--- src/rtl/forest_pkg.sv ---
// Shared types and node-word layout for the random-forest tree walkers.
// Node word, MSB..LSB: is_leaf | feat_idx | thresh | left | right | cls.
package forest_pkg;

    localparam int CLASS_W = 2;
    localparam logic [CLASS_W-1:0] CLASS_ERR = 2'd3;
    localparam int FIDX_W = 3;
    localparam int CLS_LSB = 0;
    localparam int RIGHT_LSB = CLASS_W;

    typedef enum logic [1:0] {
        IDLE  = 2'd0,
        FETCH = 2'd1,
        EVAL  = 2'd2,
        DONE  = 2'd3
    } walk_state_t;

    function automatic int node_w(input int feat_w, input int node_aw);
        return 1 + FIDX_W + feat_w + 2 * node_aw + CLASS_W;
    endfunction

    function automatic int left_lsb(input int node_aw);
        return RIGHT_LSB + node_aw;
    endfunction

    function automatic int thresh_lsb(input int node_aw);
        return RIGHT_LSB + 2 * node_aw;
    endfunction

    function automatic int fidx_lsb(input int feat_w, input int node_aw);
        return thresh_lsb(node_aw) + feat_w;
    endfunction

    function automatic int leaf_bit(input int feat_w, input int node_aw);
        return fidx_lsb(feat_w, node_aw) + FIDX_W;
    endfunction

endpackage

--- src/rtl/feat_select.sv ---
// Combinational N_FEAT:1 selector over the latched feature vector.
// Indices at or above N_FEAT return zero; the walker flags them as errors anyway.
module feat_select
    import forest_pkg::*;
#(
    parameter int N_FEAT = 8,
    parameter int FEAT_W = 16
) (
    input  logic [N_FEAT*FEAT_W-1:0] feats,
    input  logic [FIDX_W-1:0]        idx,
    output logic [FEAT_W-1:0]        feat
);

    always_comb begin
        feat = '0;
        for (int i = 0; i < N_FEAT; i++) begin
            if (int'(idx) == i) begin
                feat = feats[i*FEAT_W +: FEAT_W];
            end
        end
    end

endmodule

--- src/rtl/tree_walker.sv ---
// Walks one decision tree from root to leaf over a 1-cycle-latency node ROM
// and returns the leaf class (CLASS_ERR plus err on a bad feature index or depth overrun).
module tree_walker
    import forest_pkg::*;
#(
    parameter int N_FEAT    = 8,
    parameter int FEAT_W    = 16,
    parameter int NODE_AW   = 6,
    parameter int MAX_DEPTH = 8,
    localparam int NODE_W   = node_w(FEAT_W, NODE_AW)
) (
    input  logic                     clk,
    input  logic                     rst,
    input  logic                     in_valid,
    output logic                     in_ready,
    input  logic [N_FEAT*FEAT_W-1:0] feat_vec,
    output logic [NODE_AW-1:0]       node_addr,
    input  logic [NODE_W-1:0]        node_data,
    output logic                     out_valid,
    input  logic                     out_ready,
    output logic [CLASS_W-1:0]       class_out,
    output logic                     err,
    output logic [1:0]               dbg_state
);

    // Handshakes: a transfer happens on a rising edge where valid and ready are both 1.
    // out_valid, class_out and err stay constant from assertion until that transfer;
    // in_ready is high only in IDLE, and in_valid is ignored everywhere else.

    localparam int DEPTH_W    = $clog2(MAX_DEPTH) + 1;
    localparam int LEAF_BIT   = leaf_bit(FEAT_W, NODE_AW);
    localparam int FIDX_LSB   = fidx_lsb(FEAT_W, NODE_AW);
    localparam int THRESH_LSB = thresh_lsb(NODE_AW);
    localparam int LEFT_LSB   = left_lsb(NODE_AW);
    localparam logic [DEPTH_W-1:0] DEPTH_LIMIT = DEPTH_W'(MAX_DEPTH);
    localparam logic [DEPTH_W-1:0] DEPTH_SAT   = '1;

    walk_state_t               state;
    logic [N_FEAT*FEAT_W-1:0]  feat_q;
    logic [DEPTH_W-1:0]        depth;

    logic                      is_leaf;
    logic [FIDX_W-1:0]         feat_idx;
    logic [FEAT_W-1:0]         thresh;
    logic [NODE_AW-1:0]        left_addr;
    logic [NODE_AW-1:0]        right_addr;
    logic [CLASS_W-1:0]        leaf_cls;
    logic [FEAT_W-1:0]         feat_sel;
    logic                      bad_feat;
    logic                      depth_hit;
    logic                      go_left;

    assign is_leaf    = node_data[LEAF_BIT];
    assign feat_idx   = node_data[FIDX_LSB +: FIDX_W];
    assign thresh     = node_data[THRESH_LSB +: FEAT_W];
    assign left_addr  = node_data[LEFT_LSB +: NODE_AW];
    assign right_addr = node_data[RIGHT_LSB +: NODE_AW];
    assign leaf_cls   = node_data[CLS_LSB +: CLASS_W];

    feat_select #(
        .N_FEAT (N_FEAT),
        .FEAT_W (FEAT_W)
    ) u_feat_select (
        .feats (feat_q),
        .idx   (feat_idx),
        .feat  (feat_sel)
    );

    assign bad_feat  = int'(feat_idx) >= N_FEAT;
    assign depth_hit = depth == DEPTH_LIMIT;
    assign go_left   = feat_sel <= thresh;
    assign dbg_state = state;

    always_ff @(posedge clk or posedge rst) begin
        if (rst) begin
            state     <= IDLE;
            in_ready  <= 1'b1;
            out_valid <= 1'b0;
            class_out <= '0;
            err       <= 1'b0;
            node_addr <= '0;
            depth     <= '0;
            feat_q    <= '0;
        end else begin
            case (state)
                IDLE: begin
                    if (in_valid) begin
                        feat_q    <= feat_vec;
                        node_addr <= '0;
                        depth     <= '0;
                        in_ready  <= 1'b0;
                        state     <= FETCH;
                    end
                end
                FETCH: begin
                    state <= EVAL;
                end
                EVAL: begin
                    if (is_leaf) begin
                        class_out <= leaf_cls;
                        err       <= 1'b0;
                        out_valid <= 1'b1;
                        state     <= DONE;
                    end else if (bad_feat || depth_hit) begin
                        class_out <= CLASS_ERR;
                        err       <= 1'b1;
                        out_valid <= 1'b1;
                        state     <= DONE;
                    end else begin
                        // Child addresses wrap within NODE_AW; self-loops end at the depth limit.
                        node_addr <= go_left ? left_addr : right_addr;
                        depth     <= (depth == DEPTH_SAT) ? depth : depth + DEPTH_W'(1);
                        state     <= FETCH;
                    end
                end
                DONE: begin
                    if (out_ready) begin
                        out_valid <= 1'b0;
                        in_ready  <= 1'b1;
                        state     <= IDLE;
                    end
                end
                default: begin
                    state <= IDLE;
                end
            endcase
        end
    end

endmodule

--- config.mk ---
export PLATFORM = ihp-sg13g2
export DESIGN_NAME = tree_walker
export DESIGN_NICKNAME = d
export VERILOG_FILES = /design/src/rtl/forest_pkg.sv /design/src/rtl/feat_select.sv /design/src/rtl/tree_walker.sv
export SDC_FILE = /design/constraint.sdc
export NUM_CORES = 1
export LEC_CHECK = 0
export BUFFER_PORTS_ARGS = -buffer_cell sg13g2_buf_4
export CAP_MARGIN = 20
export CORE_ASPECT_RATIO = 1.5
export CORE_MARGIN = 20
export CORE_UTILIZATION = 30
export CTS_CLUSTER_SIZE = 8
export DETAILED_ROUTE_END_ITERATION = 12
export PLACE_DENSITY = 0.47
export SYNTH_ARGS = -nofsm -noshare
export SYNTH_HDL_FRONTEND = slang
export SYNTH_SLANG_ARGS = --single-unit
--- constraint.sdc ---
create_clock -name clk -period 4.3 [get_ports clk]
set_clock_uncertainty 0.2 [all_clocks]
set_input_delay 0.86 -clock clk [delete_from_list [all_inputs] [get_ports clk]]
set_output_delay 0.86 -clock clk [all_outputs]
set_load 0.02 [all_outputs]
; ---- After elaboration in Yosys (flattened, before gate mapping)
; Cells that the tools add are included.
; Widths: inputs -> output; s select.
[op_classes]
addsub = 1
magnitude_cmp = 1
n_eq_ne = 18
mux = 33
n_reduce_logical = 13
[ops]
columns = cell, count
row1 = $mux 16, 8
row2 = $mux 6, 4
row3 = $le 16x16->1, 1
row4 = $mux 4, 4
row5 = $eq 3x3->1 const B, 4
row6 = $mux 2, 6
row7 = $pmux 6 s2, 1
row8 = $ne 2x2->1 const B, 5
row9 = $eq 4x4->1 const B, 2
row10 = $pmux 2 s4, 1
row11 = $pmux 4 s2, 1
row12 = $reduce_bool 2->1, 4
row13 = $eq 3x2->1 const B, 2
row14 = $mux 1, 6
row15 = $reduce_and 2->1, 3
row16 = $reduce_and 3->1, 2
row17 = $reduce_and 5->1, 1
row18 = $add 4x1->4 const B, 1
row19 = $eq 2x2->1 const B, 2
row20 = $pmux 1 s2, 2
row21 = $reduce_and 4->1, 1
row22 = $eq 3x1->1 const B, 1
row23 = $logic_not 3->1, 1
row24 = $ne 3x3->1 const B, 1
row25 = other kinds (2), 2
[totals]
regBits = 145
inputBits = 166
output_inout_bits = 13

; ---- Logic depth before layout (Yosys ltp)
; Gate-level depths: netlist (run 1).
[logic_depth]
ltp_word = 14
ltp_mapped = 13
ltp_nobuf = 9

; ---- Modules after synthesis
; Synthesis (run 1) repeated with hierarchy kept, for this count alone.
[hier_totals]
cells_unflattened = 623
hier_area_um2 = 13350.9
[by_module_without_submodules]
columns = mod, n_inst, cells_each, area_each_um2, seq_area_each_um2
row1 = tree_walker, 1, 478, 11475.8, 7103.4
row2 = feat_select, 1, 145, 1875.1, 0.0

; ---- Worst setup path before layout (run 1)
; OpenSTA, ideal clock, no wires.
[synth_path]
path_type = input to register
from = input port node_data[32]
to = register node_addr[0]
t_arrival_ns = 2.251
required_ns = 3.980
setup_slack_ns = 1.729
stages = 12
n_path_buf = 3
path_cell_list = buf_16 > buf_16 > mux4_1 > mux2_2 > and2_1 > nor3_2 > nand3_1 > nor4_2 > and2_1 > buf_8 > a22oi_1 > nand3_1
[synth_between]
elab_chain_len = 14
word_cells_on_any_way = 21
[synth_lines]
columns = element, line_no
row1 = start: declaration, tree_walker.sv:18  ; input logic [NODE_W-1:0] node_data,
row2 = $logic_not 3->1, feat_select.sv:17  ; if (int'(idx) == i) begin
row3 = $mux 16 (7 in series), feat_select.sv:17
row4 = $mux 16 (*), feat_select.sv:17
row5 = $le 16x16->1 (*), tree_walker.sv:71  ; assign go_left = feat_sel <= thresh;
row6 = $mux 6 (*), tree_walker.sv:111  ; node_addr <= go_left ? left_addr : right_addr;
row7 = $mux 6 (*), tree_walker.sv:104  ; end else if (bad_feat || depth_hit) begin
row8 = $mux 6 (*), tree_walker.sv:99  ; if (is_leaf) begin
row9 = $pmux 6 s2 (*), tree_walker.sv:85  ; case (state)
row10 = end signal: assignment, tree_walker.sv:111
row11 = end: declaration, tree_walker.sv:17  ; output logic [NODE_AW-1:0] node_addr,
; Mark *: on every way between the ends. The rest lies on a longest branch, timed or not. The select of a mux whose other input is x is not followed.
; A chain may end at the register's enable or synchronous reset.

; ---- Worst setup path in the final report (run 1)
[layout_path]
from = input port node_data[32]
to = register node_addr[4]
; Same word-level chain as after synthesis.

==> impl_results.md, run 1 <==
* DRC violations left at 0
* NumNets Final at 1021
* # Taps at 0
* CTS tree: built
* Multi-input logic area at 5590 µm²
* Initial core utilization at a little under a third
* WP buf/inv at 5
* Sequential fraction of the synthesis area at 53.3%
* Mapped Area at 13300 µm²
* Min Tclk post-route at 3120 ps
* Worst hold path type: register to register
* DRT iter0 DRCs at approximately 230
* Endpoints failing setup at 0
* Max Cap Violations at 0
* Router iterations before antenna repair at 4
* Max-fanout violation count at 1
* Die area at 63300 µm²
* Slew Viols, Final at 0
* # clock sinks at ~150
* Net count after synthesis at 761
* Maximum VDD drop at about 3.3 mV
* Total core area at 43500 µm²
* I/O pin cnt at ~180
* Final period util at 72.5%
* Distinct cells, synth at 37
* Setup CP Type: input pin to register
* Yosys top cell by area: dfrbpq_1
* Worst-case clock buffer depth at 3
* Largest net degree at the start of global routing at 17
* Worst path slowest cell: nor3_1
* Most common cell on crit path: buf_1
* Reg area at slightly above 7000 µm²
* Final Non-Filler Cells at 868
* Average instance area after synthesis at 22.4 µm²
* Clock buffer count from CTS at between 40 and 50
* Max FO, Critical Path at 8
* RSZ-0062 raised after global routing: no
* Overall routed net length at around 32000 µm
* Initial antenna violation count at 0
* Routed via count at 5476
* H-tree levels at 5
* Synth area leaders: dfrbpq_1 53%, mux2_1 21%, mux4_1 3.1%
* Vias in the first global route at approximately 6100
* FP Rows at 67
* Setup crit end kind: register
* Max Fclk at 321 MHz
* DR WL/cell at 37.0 µm
* Pwr Total at around 6 mW
* Grt ovf at 0
* CP arrival at between 3000 and 4000 ps
* Clk slew on worst S/H paths at 30 ps
* DIE WIDTH at between 200 and 250 µm
* Fraction of layout cells with a size suffix above 1 at 27.6%
* Clock latency on the worst-skew pair at 370 ps
* Syn-to-layout area delta at 31.1%
* CTS Hold Bufs at 0
* Metal4 WL post-DR at approximately 460 µm
* Family with the most delay on the worst path: simple AND/OR/NAND/NOR gates
* CP max stage delay at around 360 ps
* Post-CTS setup buffer count at 0
* Root Driver: buf_8
* Yosys warning total at 1
* DP Cell Count at about 800
* ANT nets after route at 0
* CP required at about 4400 ps
* Dpl hpwl at between 20000 and 30000 µm
* Pwr/cell area at between 300 and 400 nW/µm²
* Crit path launch type: input pin
* All-Layer GR Usage at between 6 and 7%
* Port bufs at approximately 180
* Post-CTS resize count at 0
* Area share of the largest cell type after synthesis at a little over half
* Routed length on Metal2 at approximately 17000 µm
* First-pass GRT wire length at between 40000 and 50000 µm
* Final setup TNS at 0 ps
* Antenna Cells at 0
* Failing checks: fanout limit
* Die H at between 200 and 300 µm
* Seq cells post-synth at 145
* Final hold viol count at 0
* Cells after Synth at between 500 and 600
* Slew @ Worst Pin at around 430 ps
* Cell-by-cell listing of the critical path: buf_4 > buf_1 > buf_1 > buf_1 > buf_1 > nor2b_2 > nand3_1 > and4_1 > a22oi_1 > nand4_1 > and4_1 > nor3_1 > o21ai_1 > nand3_1
* Slew margin rel. at about 83%
* Outcome: finished, violations left
* Routability cong. at approximately 0.55
* Vias per cell at 6.31
* Layout fillers at approximately 2600
* Wire length on Metal3 at approximately 15000 µm
* Static leakage at approximately 1800 nW
## layout by cell type, fill, tap and decap left out, types with 9 or more instances in the layout
cell      netlist  final
a21o_1         14     14
a21oi_1        15     15
a221oi_1       19     19
a22oi_1        19     19
and2_1         15     15
buf_1          20     67
buf_16          4     16
buf_4           2    178
buf_8           4     33
dfrbpq_1      145    145
inv_1          24     39
mux2_1        153    153
mux4_1         11     11
nand2_1        22     22
nand3_1        16     16
nand3b_1       16     16
nor2_1          9      9
o21ai_1        26     26
## cell usage after synthesis
library cell  number
a22oi_1           19
nand2b_1           3
buf_2              6
nand3b_1          16
xor2_1             3
nor2b_1            6
buf_8              4
or3_1              1
nor3_1             5
nand4_1            6
buf_4              2
nand3_1           16
xnor2_1            4
and2_1            15
buf_1             20
a221oi_1          19
and3_1             1
or2_1              6
inv_1             24
a21o_1            14
mux2_1           153
mux2_2             1
o21ai_1           26
dfrbpq_1         145
inv_2              1
nor3_2             1
and4_1             4
buf_16             4
nor4_1             3
nor2b_2            3
nor2_1             9
nor4_2             3
and3_2             1
nand2_1           22
a21oi_1           15
mux4_1            11
nor2_2             3
## path summary, 6_finish.rpt
path | cells after the start | start | to | slack, ps
max in group asynchronous | 6 | rst | feat_q[100]$_DFFE_PP0P_ | 2280
hold / removal | 2 | err$_DFFE_PP0P_ | err$_DFFE_PP0P_ | 90
setup / recovery | 14 | node_data[32] | node_addr[4]$_DFFE_PP0P_ | 1180
hold reg to reg | 2 | err$_DFFE_PP0P_ | err$_DFFE_PP0P_ | 90
min in group asynchronous | 2 | rst | feat_q[6]$_DFFE_PP0P_ | 710
setup reg to reg | 10 | feat_q[74]$_DFFE_PP0P_ | node_addr[2]$_DFFE_PP0P_ | 2160
## final cells by class
type	instances	area share, %
inverters	25	0.789
multi-input cells	389	32.0
repair buffers	245	17.6
clock buffers	49	8.60
flip-flops and latches	145	40.6
clock inverters	15	0.467
## sequential cells by signal (all words and copies together) (netlist names)
name,cells
class_out,2
dbg_state,2
depth,4
err,1
feat_q,128
in_ready,1
node_addr,6
out_valid,1
## kinds of logic (layout without fill, tap and decap cells)
group / after synthesis / count (layout) / share of synthesized area [%]
flip-flops: 145 / 145 / 53.3
multiplexers: 165 / 165 / 24.1
AO/OA/AOI/OAI: 93 / 93 / 7.74
buffers and inverters: 61 / 334 / 4.82
AND/OR/NAND/NOR: 124 / 124 / 9.28
XOR/XNOR: 7 / 7 / 0.762
## where the power goes
group	internal [mW]	switching (mW)	total, mW
Combinational	0.767	0.473	1.24
Sequential	2.73	0.262	2.99
Clock	1.11	0.486	1.60
## metal layers
layer | GRT usage [%] | part of all wire, % | vias up
Metal1 | - | - | 2864
Metal4 | 0 | 1.4 | 0
Metal3 | 11.1 | 45 | 62
Metal5 | 0 | 0 | -
Metal2 | 16.7 | 53 | 2550
## per-stage QoR
stage	util, %	hold slack (ps)	area (µm²)	setup slack, ps
finish	40.2	93.3	17500	1180
global route	40.2	122	17500	1020
CTS	40.2	93.0	17500	1270
global placement	36.5	78.4	15900	972
floorplan	-	73.3	13300	559
detailed placement	36.5	85.3	15900	843
## worst register-to-register path, stage delays in order (launching register included)
cell and delay [ps]:
dfrbpq_1 180, mux2_1 130, a221oi_1 140, o21ai_1 160, xor2_1 140, nor4_2 210
a221oi_1 160, o21ai_1 290, buf_1 220, nand3b_1 120, nand3_1 80
No activity file was read; power rests on OpenSTA's default activity.
==> inputs of run 2 (changes only) <==
- ABC_AREA: unset -> 1
- PLACE_DENSITY: 0.47 -> 0.49
- clock period: 4.3 -> 2.61 ns (I/O delays scaled with it)
==> impl_results.md, run 2 <==
* Syn-to-layout area delta at 32.4%
* Grt ovf at 0
* # clock sinks at roughly 150
* Total core area at between 40000 and 50000 µm²
* Worst hold path type: register to register
* Maximum VDD drop at about 18 mV
* NumNets Final at roughly 1200
* DRT iter0 DRCs at about 210
* Yosys warning total at 1
* Family with the most delay on the worst path: simple AND/OR/NAND/NOR gates
* Placed cell area at approximately 16000 µm²
* Crit. Startpoint: node_data[32]
* Worst-case clock buffer depth at 3
* Initial antenna violation count at 0
* Xor-xnor portion of the synthesized cell area at 0%
* Slew margin rel. at 81.9%
* Grt Metal3 use at 11.6%
* Crit path launch type: input pin
* # Taps at 0
* Most common cell after layout, fill and taps aside: buf_4
* Die H at just under 300 µm
* Initial core utilization at between 30% and 40%
* Final hold viol count at 0
* Outcome: finished, violations left
* CP max stage delay at roughly 300 ps
* CTS Hold Bufs at 0
* Net count after synthesis at slightly below 900
* All-Layer GR Usage at 7.16%
* Pwr/cell area at roughly 540 nW/µm²
* Synth area leaders: dfrbpq_1 54%, mux2_1 16%, nand2_1 9.4%
* FP Rows at 67
* Sequential fraction of the synthesis area at a little over half
* Dpl hpwl at 27400 µm
* Distinct cells, synth at 27
* CP required at 2670 ps
* Largest family of logic cells by synthesized area: simple AND/OR/NAND/NOR gates
* CTS tree: built
* Router iterations before antenna repair at 4
* Max-fanout violation count at 1
* Reg area at 7100 µm²
* RSZ-0062 raised after global routing: no
* Layout fillers at around 2700
* Critical R2R Launch: feat_q[105]$_DFFE_PP0P_
* Worst path slowest cell: nor3_2
* Multi-input logic area at ~5400 µm²
* Cell-by-cell listing of the critical path: buf_4 > buf_2 > nor3_2 > buf_8 > nand2_1 > nand2_1 > nor2_1 > nand3_1 > nand2_2 > nor2b_2 > nand2_2 > nor2b_2 > nor2b_2 > nand2_2 > nand2_2 > nand2_1 > nand3_1 > nand2_2
* Seq cells post-synth at 145
* Final period util at a little over four fifths
* Min Tclk post-route at 2190 ps
* Post-synthesis mux area share at 16.5%
* Vias per cell at ~5.5
* Yosys top cell by area: dfrbpq_1
* Metal2 Usage GRT at 17.7%
* Post-synthesis simple-gate area fraction at around a fifth
* Failing checks: fanout limit
* Die area at 62900 µm²
* ANT nets after route at 0
* Commonest cells after routing, fill and taps aside: 178 x buf_4, 172 x nand2_1, 145 x dfrbpq_1, 120 x mux2_1, 63 x inv_1
* Fraction of layout cells with a size suffix above 1 at 28.0%
* Final setup TNS at 0 ps
* Port bufs at between 150 and 200
* DRC violations left at 0
* Compound-Gate Fraction of Synth Area at around 3.1%
* Slew Viols, Final at 0
* Max reg flops at 128
* Clock latency on the worst-skew pair at approximately 370 ps
* Vias in the first global route at approximately 6200
* Hold Slack at ~90 ps
* Max Fclk at 456 MHz
* Mapped Area at ~13000 µm²
* Most numerous cell in the Yosys netlist: nand2_1
* Max FO, Critical Path at 7
* Main flop type after synthesis: dfrbpq_1
* Setup crit end kind: register
* CP arrival at about 2300 ps
* Layout Cell Area excl Fill at between 15000 and 20000 µm²
* DR WL/cell at around 33 µm
* Root Driver: buf_8
* Slew @ Worst Pin at about 450 ps
* Antenna Cells at 0
* Cells after Synth at roughly 730
* DIE WIDTH at 212 µm
* I/O pin cnt at 179
* GR peak layer: Metal2
* First-pass GRT wire length at between 40000 and 50000 µm
* Routability cong. at 0.523
* Pwr Total at 9.40 mW
* Clk slew on worst S/H paths at roughly 30 ps
* Largest net degree at the start of global routing at 17
* Post-CTS setup buffer count at 0
* H-tree levels at 5
* GR Metal4 Demand/Resource at 0%
* Setup CP Type: input pin to register
* Post-CTS resize count at 0
* Average instance area after synthesis at 18.2 µm²
* Synth top cells by count: 172 x nand2_1, 145 x dfrbpq_1, 120 x mux2_1, 55 x nor2_1, 50 x nand3_1
* Clock buffer count from CTS at 49
* Min-delay src: feat_q[124]$_DFFE_PP0P_
* Area share of the largest cell type after synthesis at 53.7%
* Top reg by flops: feat_q
* Max Cap Violations at 0
* Largest regs: feat_q: 128 flops, node_addr: 6 flops, depth: 4 flops
* Most common cell on crit path: nand2_2
* Static leakage at ~1700 nW
* Overall routed net length at between 30000 and 40000 µm
* Routed via count at 5578
* Endpoints failing setup at 0
* WP buf/inv at 3
==> run 2: changes by cell type in the layout (fill, tap and decap cells not counted), moves of 14 or more <==
cell,previous run,this run
nor2_1,9,55
nand3_1,16,50
nand3b_1,16,1
inv_1,39,63
o21ai_1,26,9
mux2_1,153,120
nand2_2,0,21
nand2_1,22,172
and2_1,15,1
a221oi_1,19,0
==> run 2: cell families (layout without fill, tap and decap cells) <==
kind of cell / count (synthesis) / count (layout)
AO/OA/AOI/OAI: 42 / 42
buffers and inverters: 83 / 365
flip-flops: 145 / 145
multiplexers: 120 / 120
AND/OR/NAND/NOR: 339 / 339
==> run 2: worst register-to-register path, stage by stage (launching register included) <==
cell	delay (ps)
dfrbpq_1	180
nand3_1	50
nand2_1	60
nor2_1	180
nand2_2	90
nand2_2	40
nand2_1	50
nand2b_1	90
nor2_2	50
nand2_1	60
nor2_2	90
nand2_2	70
nand2_2	70
buf_1	110
nand3_1	90
nand3_1	60
nand2_1	40
==> run 2: worst paths after layout <==
| kind | end | slack (ps) | cells after the start |
|---|---|---|---|
| max reg2reg | node_addr[1]$_DFFE_PP0P_ | 900 | 16 |
| max | node_addr[0]$_DFFE_PP0P_ | 420 | 18 |
| min | feat_q[124]$_DFFE_PP0P_ | 90 | 2 |
| min reg2reg | feat_q[124]$_DFFE_PP0P_ | 90 | 2 |
| min in group asynchronous | feat_q[67]$_DFFE_PP0P_ | 260 | 2 |
| max in group asynchronous | feat_q[110]$_DFFE_PP0P_ | 1320 | 5 |
==> run 2: final cells by class <==
type                       count  share of cell area, %
clock buffer                  49                   8.58
inverter                      54                   1.76
clock inverter                15                  0.466
sequential                   145                   40.5
timing repair buffer         247                   18.0
multi-input combinational    501                   30.7
==> run 2: through the flow <==
| step | cells | utilization (%) | worst slack, ps |
|---|---|---|---|
| global placement | 947 | 36.8 | 36.2 |
| CTS | 1011 | 40.5 | 405 |
| finish | 1011 | 40.5 | 416 |
| global route | 1011 | 40.5 | 193 |
| detailed placement | 947 | 36.8 | 7.47 |
| floorplan | 729 | - | 418 |
==> run 2: report_power, final <==
group,switching [mW],internal (mW)
sequential,0.416,4.50
combinational,0.762,1.08
clock,0.801,1.83
==> run 2: per-layer routing <==
metal / wire [µm] / share of wire, % / vias up
Metal1: - / - / 3072
Metal4: 383 / 1.2 / 0
Metal2: 18000 / 54 / 2472
Metal5: 0 / 0 / -
Metal3: 14900 / 45 / 34
==> inputs of run 3 (changes only) <==
- clock period: 2.61 -> 1.79 ns (I/O delays scaled with it)
==> impl_results.md, run 3 (synthesis gave the netlist of run 2 again) <==
* Internal power at about 11 mW
* Placed cell area at ~16000 µm²
* Root Driver: buf_8
* Switching power at slightly above 3 mW
* NumNets Final at around 1400
* Failing checks: fanout limit
* Critical R2R Launch: feat_q[53]$_DFFE_PP0P_
* Clock buffer count from CTS at 49
* RSZ-0062 raised after global routing: yes
* Layout fillers at 2514
* ANT nets after route at 0
* Slew @ Worst Pin at 258 ps
* Highest routed metal layer: Metal4
* Wire length on Metal3 at around 15000 µm
* Routed via count at about 6400
* Slew Viols, Final at 0
* # clock sinks at 145
* Worst path slowest cell: buf_4
* Syn-to-layout area delta at 55.9%
* Die H at roughly 300 µm
* DRT iter0 DRCs at ~260
* Pwr/cell area at just under 700 nW/µm²
* Final hold viol count at 0
* Routability cong. at ~0.53
* Multi-input logic area at 5490 µm²
* CP arrival at 1850 ps
* Commonest cells after routing, fill and taps aside: 184 x buf_4, 159 x nand2_1, 145 x dfrbpq_1, 138 x dlygate4sd3_1, 120 x mux2_1
* Largest net degree at the start of global routing at 17
* Reg area at between 7000 and 8000 µm²
* Setup crit end kind: register
* CTS tree: built
* Die area at around 63000 µm²
* Initial antenna violation count at 0
* Most common cell on crit path: nand2_2
* Routed length on Metal2 at between 15000 and 20000 µm
* H-tree levels at 5
* Flop pwr share at between 50% and 60%
* Total core area at 43300 µm²
* Vias per cell at approximately 5.3
* FP Rows at 67
* Hold Slack at roughly 46 ps
* Most common cell after layout, fill and taps aside: buf_4
* CP required at between 1500 and 2000 ps
* Maximum VDD drop at approximately 25 mV
* I/O pin cnt at between 150 and 200
* Worst hold path type: input pin to register
* Setup CP Type: input pin to register
* DR WL/cell at just under 30 µm
* Clock power share at between 20% and 30%
* Max Fclk at between 500 and 600 MHz
* Max reg flops at ~130
* DIE WIDTH at between 200 and 250 µm
* Switching Fraction at 21.4%
* Port bufs at between 150 and 200
* Dpl hpwl at 28000 µm
* Initial core utilization at a little under a third
* Endpoints failing setup at 0
* Largest regs: feat_q: 128 flops, node_addr: 6 flops, depth: 4 flops
* Clk slew on worst S/H paths at about 30 ps
* Clock latency on the worst-skew pair at around 380 ps
* First-pass GRT wire length at a little over 50000 µm
* CP max stage delay at approximately 170 ps
* DRC violations left at 0
* Static leakage at approximately 1600 nW
* All-Layer GR Usage at 7.53%
* Crit. Startpoint: node_data[31]
* Max Cap Violations at 0
* Slew margin rel. at around nine tenths
* Pwr Total at 14.1 mW
* Metal4 WL post-DR at around 670 µm
* Grt ovf at 0
* Max FO, Critical Path at 8
* Max-fanout violation count at 1
* Outcome: finished, violations left
* Vias in the first global route at 7025
* Crit path launch type: input pin
* Util after Layout at 47.7%
* Min Tclk post-route at between 1500 and 2000 ps
* Final period util at 99.9%
* Fraction of layout cells with a size suffix above 1 at 29.0%
* Min-delay src: out_ready
* Router iterations before antenna repair at 4
* Overall routed net length at about 35000 µm
* Antenna Cells at 0
* Layout Cell Area excl Fill at slightly above 20000 µm²
* Cell-by-cell listing of the critical path: buf_8 > buf_8 > nor3_2 > buf_4 > nand2_1 > nand2_1 > nor2_2 > nand3_1 > nand2_2 > nor2b_2 > nand2_2 > nor2b_2 > nand2_2 > nand2_2 > nand2_2 > nand2_2 > nand2_2 > nand2_1 > nand3_1 > nand2_2
* Combinational share of power at a little over a fifth
* # Taps at 0
* Top reg by flops: feat_q
* Worst-case clock buffer depth at 3
-- run 3: routing by layer --
layer | vias up | track usage (%)
Metal1 | 3476 | -
Metal3 | 65 | 11.7
Metal2 | 2834 | 19.2
Metal4 | 0 | 0.0558
Metal5 | - | 0
-- run 3: worst max-delay path, delay by kind of cell --
kind                   cells  cell delay, ps
and+or+nand+nor           17            1180
buffers and inverters      3             310
-- run 3: cell type report --
| type | instances | area share (%) |
|---|---|---|
| inverters | 54 | 1.57 |
| repair buffers | 442 | 29.7 |
| multi-input cells | 501 | 26.6 |
| flip-flops and latches | 145 | 34.4 |
| clock buffers | 49 | 7.29 |
| clock inverters | 15 | 0.396 |
-- run 3: repair_timing --
action | 4_1_cts | 5_1_grt
gates cloned | 0 | 0
gates resized for setup | 2 | 49
pin swaps | 3 | 33
setup endpoints to repair | 6 | 6
setup buffers | 5 | 9
hold endpoints to repair | 137 | 1
hold buffers | 137 | 1
-- run 3: final timing paths --
| check | endpoint | slack, ps | depth (start not counted) |
|---|---|---|---|
| min in group asynchronous | feat_q[109]$_DFFE_PP0P_ | 140 | 3 |
| hold reg to reg | feat_q[36]$_DFFE_PP0P_ | 90 | 2 |
| setup reg to reg | node_addr[0]$_DFFE_PP0P_ | 130 | 16 |
| hold / removal | dbg_state[0]$_DFFE_PP0P_ | 50 | 4 |
| setup / recovery | node_addr[0]$_DFFE_PP0P_ | 1 | 20 |
| max in group asynchronous | feat_q[16]$_DFFE_PP0P_ | 850 | 4 |
-- run 3: metrics by stage --
step | instances | worst slack (ps) | TNS (ps)
final | 1206 | 1.41 | 0
after global routing | 1206 | -69.4 | -382
after CTS | 1196 | 0.212 | 0
after detailed placement | 990 | -647 | -3850
after global placement | 990 | -621 | -3680
after floorplan | 729 | -108 | -594
-- run 3: power by group through the flow --
| stage | sequential (mW) | combinational [mW] | clock [mW] |
|---|---|---|---|
| after detailed placement | 7.23 | 2.83 | 0 |
| after floorplan | 7.00 | 1.95 | 0 |
| after CTS | 7.21 | 3.05 | 3.90 |
| after global placement | 7.24 | 2.83 | 0 |
| after global routing | 7.31 | 3.41 | 4.05 |
| final | 7.18 | 3.11 | 3.85 |
